File: src/rtl/encoder4to2_pkg.sv
// Shared widths, index type and reference priority encoder for the 4-to-2 encoder family.
package encoder4to2_pkg;

  localparam int IN_W  = 4;
  localparam int OUT_W = 2;

  typedef logic [OUT_W-1:0] enc_idx_t;

  // Highest set bit wins; an all-zero vector also returns 0, so callers need any-set to tell it from bit 0.
  function automatic enc_idx_t prio_encode(logic [IN_W-1:0] req);
    enc_idx_t idx;
    if (req[3])      idx = 2'b11;
    else if (req[2]) idx = 2'b10;
    else if (req[1]) idx = 2'b01;
    else             idx = 2'b00;
    return idx;
  endfunction

endpackage

File: src/rtl/encoder4to2_core.sv
// Purpose: combinational 4-to-2 priority encoder, bit 3 highest priority, with an any-set flag.
// Latency: 0 cycles.
// Backpressure: none; the result follows the request vector continuously.
module encoder4to2_core
  import encoder4to2_pkg::*;
(
  input  logic [IN_W-1:0]  in,
  output logic [OUT_W-1:0] idx,
  output logic             any_set
);

  always_comb begin
    idx = 2'b00;
    if (in[3])      idx = 2'b11;
    else if (in[2]) idx = 2'b10;
    else if (in[1]) idx = 2'b01;
    else            idx = 2'b00;
  end

  assign any_set = |in;

endmodule

File: src/rtl/encoder4to2_ifelse.sv
// Purpose: 4-to-2 priority encoder with valid flag; optional multi-hot err (ENCODER4TO2_MULTI_HOT_ERR_EN).
// Latency: 1 cycle with REG_OUT=1, 0 cycles with REG_OUT=0.
// Backpressure: none; a new result is produced every cycle and is never stalled.
module encoder4to2_ifelse
  import encoder4to2_pkg::*;
#(
  parameter bit REG_OUT = 1'b1
) (
  input  logic             clk,
  input  logic             rst,
  input  logic [IN_W-1:0]  in,
  output logic [OUT_W-1:0] out,
  output logic             valid
`ifdef ENCODER4TO2_MULTI_HOT_ERR_EN
  ,
  output logic             err
`endif
);

  logic [OUT_W-1:0] idx;
  logic             any_set;

  encoder4to2_core u_core (
    .in      (in),
    .idx     (idx),
    .any_set (any_set)
  );

`ifdef ENCODER4TO2_MULTI_HOT_ERR_EN
  // Clearing the lowest set bit leaves something only when two or more bits were set.
  logic multi_hot;
  assign multi_hot = |(in & (in - 4'd1));
`endif

  if (REG_OUT) begin : g_reg
    always_ff @(posedge clk or posedge rst) begin
      if (rst) begin
        out   <= 2'b00;
        valid <= 1'b0;
      end else begin
        out   <= idx;
        valid <= any_set;
      end
    end

`ifdef ENCODER4TO2_MULTI_HOT_ERR_EN
    always_ff @(posedge clk or posedge rst) begin
      if (rst) err <= 1'b0;
      else     err <= multi_hot;
    end
`endif
  end else begin : g_comb
    // Pass-through build: clock and reset are intentionally left without a load.
    logic unused_clk_rst;
    assign unused_clk_rst = clk ^ rst;

    assign out   = idx;
    assign valid = any_set;
`ifdef ENCODER4TO2_MULTI_HOT_ERR_EN
    assign err   = multi_hot;
`endif
  end

endmodule

File: config.mk
export PLATFORM = asap7
export DESIGN_NAME = encoder4to2_ifelse
export DESIGN_NICKNAME = d
export VERILOG_FILES = /design/src/rtl/encoder4to2_pkg.sv /design/src/rtl/encoder4to2_core.sv /design/src/rtl/encoder4to2_ifelse.sv
export SDC_FILE = /design/constraint.sdc
export NUM_CORES = 1
export LEC_CHECK = 0
export ABC_AREA = 1
export BUFFER_PORTS_ARGS = -buffer_cell BUFx3_ASAP7_75t_R
export CORE_AREA = 2.5 2.5 6.6 6.8
export CORNER = TC
export DETAILED_ROUTE_END_ITERATION = 7
export DIE_AREA = 0 0 9.1 9.3
export GPL_ROUTABILITY_DRIVEN = 0
export REMOVE_ABC_BUFFERS = 1
export SLEW_MARGIN = 20
export SYNTH_ARGS = -nofsm -noshare
export SYNTH_HDL_FRONTEND = slang
export SYNTH_SLANG_ARGS = --single-unit
File: constraint.sdc
# times in ps, capacitances in fF
create_clock -name clk -period 82 [get_ports clk]
set_input_delay 4.1 -clock clk [delete_from_list [all_inputs] [get_ports clk]]
set_output_delay 4.1 -clock clk [all_outputs]
set_load 1 [all_outputs]
==> flow_metrics.env <==
export IMPL_yosysTopAreaCellShare=0.569
export IMPL_route_detailed_drc=0
export IMPL_finalCritPeriodShare=1.47
export IMPL_slew_viol_final=0
export IMPL_areaGrowthSynthToFinish_pct=131
export IMPL_cts_buffers=3
export IMPL_violations="negative setup slack"
export IMPL_dp_hpwl_um=44.5
export IMPL_worstSetupStartpointType="register"
export IMPL_required_ps=78
export IMPL_p_total_uw=134
export IMPL_vias=180
export IMPL_cts_num_sinks=3
export IMPL_synth_top_cell_by_area="DFFASRHQNx1"
export IMPL_coreArea_um2=16.4
export IMPL_cts_root_buf="BUFx2"
export IMPL_die_w_um=9.10
export IMPL_cts_tree="built"
export IMPL_rsz0062_at_grt="yes"
export IMPL_run_status="finished with violations"
export IMPL_stdcell_area_um2=4.61
export IMPL_finalSetupViolCount=3
export IMPL_synthTopCellsByArea="DFFASRHQNx1, INVx1, NAND2x2"
export IMPL_grt_max_degree=4
export IMPL_holdWs_ps=3.89
export IMPL_dieArea_um2=84.6
export IMPL_cp_max_fo=1
export IMPL_routedWlPerCell_um=0.691
export IMPL_synth_most_common_cell="INVx1"
export IMPL_worst_setup_path_end_kind="output port"
export IMPL_pin_count=9
export IMPL_ys_types=8
export IMPL_drive_gt1_frac=0.632
export IMPL_grt_pass1_wl_um=78
export IMPL_cts_setup_buffers=0
export IMPL_power_frac_comb=0.188
export IMPL_ys_top_cells_by_count="INVx1, DFFASRHQNx1"
export IMPL_htreeDepth=1
export IMPL_syn_inst=15
export IMPL_clk_pin_slew_ps=9
export IMPL_crit_type="reg2out"
export IMPL_synth_seq_cells=3
export IMPL_max_cap_violations=0
export IMPL_p_seq_frac=0.298
export IMPL_place_area_um2=3.66
export IMPL_grt_usage=0.00890
export IMPL_yosys_warnings=1
export IMPL_cts_resized=0
export IMPL_hold_violations=0
export IMPL_synth_main_ff_cell="DFFASRHQNx1"
export IMPL_netSwitchingPower_uw=31.5
export IMPL_async_reset_ff_frac=1.00
export IMPL_numPortBuffers=8
export IMPL_finalWirelength_um=47
export IMPL_core_rowCount=15
export IMPL_syn_cell_area_um2=2.00
export IMPL_diodes=0
export IMPL_swShare=0.235
export IMPL_period_minus_slack_ps=120
export IMPL_first_pass_iters=3
export IMPL_hold_path_class="in2async"
export IMPL_final_nets=45
export IMPL_powerDensity_nw_per_um2=29000
export IMPL_worstPathArrival_ps=116
export IMPL_viasPerCell=2.65
export IMPL_fin_ws_ps=-38.3
export IMPL_leakage_nw=3.09
export IMPL_setup_tns_ps=-114
export IMPL_clock_path_buffers=2
export IMPL_fmax_mhz=8320
export IMPL_relSlewSlack=0.925
export IMPL_ys_seq_area_frac=0.569
export IMPL_p_clk_frac=0.514
export IMPL_initial_core_util=0.122
export IMPL_chipHeight_um=9.30
export IMPL_worst_pin_slew_ps=24.1
export IMPL_grt_remaining_overflow=0
export IMPL_grt_pass1_vias=208
export IMPL_ant_nets=0
export IMPL_place_ws_ps=-3.50
export IMPL_drt_iter0_drc=1
export IMPL_max_vdd_ir_drop_v=0.00480
export IMPL_syn_avg_cell_area_um2=0.133
export IMPL_internal_power_uw=102
-- kinds of logic after synthesis --
family                 share of synthesized area
AOI/OAI and AO/OA                         0.0584
DFF                                        0.569
other                                     0.0219
buffers and inverters                      0.161
and+or+nand+nor                            0.190
-- layout by cell type (no fill, tap or decap), drive strengths merged --
cell type,netlist,routed
OAI21,1,1
TIEHI,1,3
DFFASRHQN,3,3
INV,7,7
BUF,0,21
NAND2,1,1
NOR2,2,2
-- per-stage QoR --
stage	std cells	util
floorplan	17	-
global placement	55	0.223
detailed placement	55	0.223
CTS	68	0.281
global route	68	0.281
finish	68	0.281
-- worst max-delay path by stage --
stage	to	startpoint	cells past startpoint	slack (ps)
after floorplan	out[0]	out[0]$_DFF_PP0_	1	15
after global placement	out[1]	out[1]$_DFF_PP0_	2	-2
after detailed placement	out[0]	out[0]$_DFF_PP0_	2	-4
after CTS	out[0]	out[0]$_DFF_PP0_	2	-40
after global routing	out[1]	out[1]$_DFF_PP0_	2	-43
final	out[0]	out[0]$_DFF_PP0_	2	-38
-- flip-flops by register name, indices dropped and copies added, names as in the netlist --
signal and flops:
out 2, valid 1
-- per-layer routing --
layer / wire (µm) / part of all wire / track usage
M7: 0 / 0 / 0
M6: 0 / 0 / 0
M4: 13 / 0.28 / 0.0154
M3: 14 / 0.30 / 0.0104
M5: 7 / 0.15 / 0.0110
M2: 12 / 0.26 / 0.0102
-- power groups by stage --
stage,Combinational [mW],Sequential [mW],Clock (mW)
CTS,0.0255,0.0400,0.0696
finish,0.0251,0.0399,0.0687
detailed placement,0.0186,0.0405,0
global placement,0.0184,0.0405,0
floorplan,0.00749,0.0404,0
global route,0.0265,0.0401,0.0714
-- worst max-delay path: stages (launching register included) --
cell and delay [ps]:
DFFASRHQNx1 54, INVx1 12, BUFx3 17
-- final cells by class --
type                            count  area, µm²
Tie cell                            3      0.131
Clock buffer                        4      0.292
Fill cell                          88       11.8
Timing Repair Buffer               17       1.36
Tap cell                           30      0.875
Inverter                            7      0.321
Sequential cell                     3       1.14
Multi-Input combinational cell      4      0.496
-- what timing repair did --
action	CTS	global route
pin swaps	0	0
hold endpoints to repair	6	0
hold buffers	9	0
cloned	0	0
setup endpoints to repair	3	3
No activity file was read; power rests on OpenSTA's default activity.
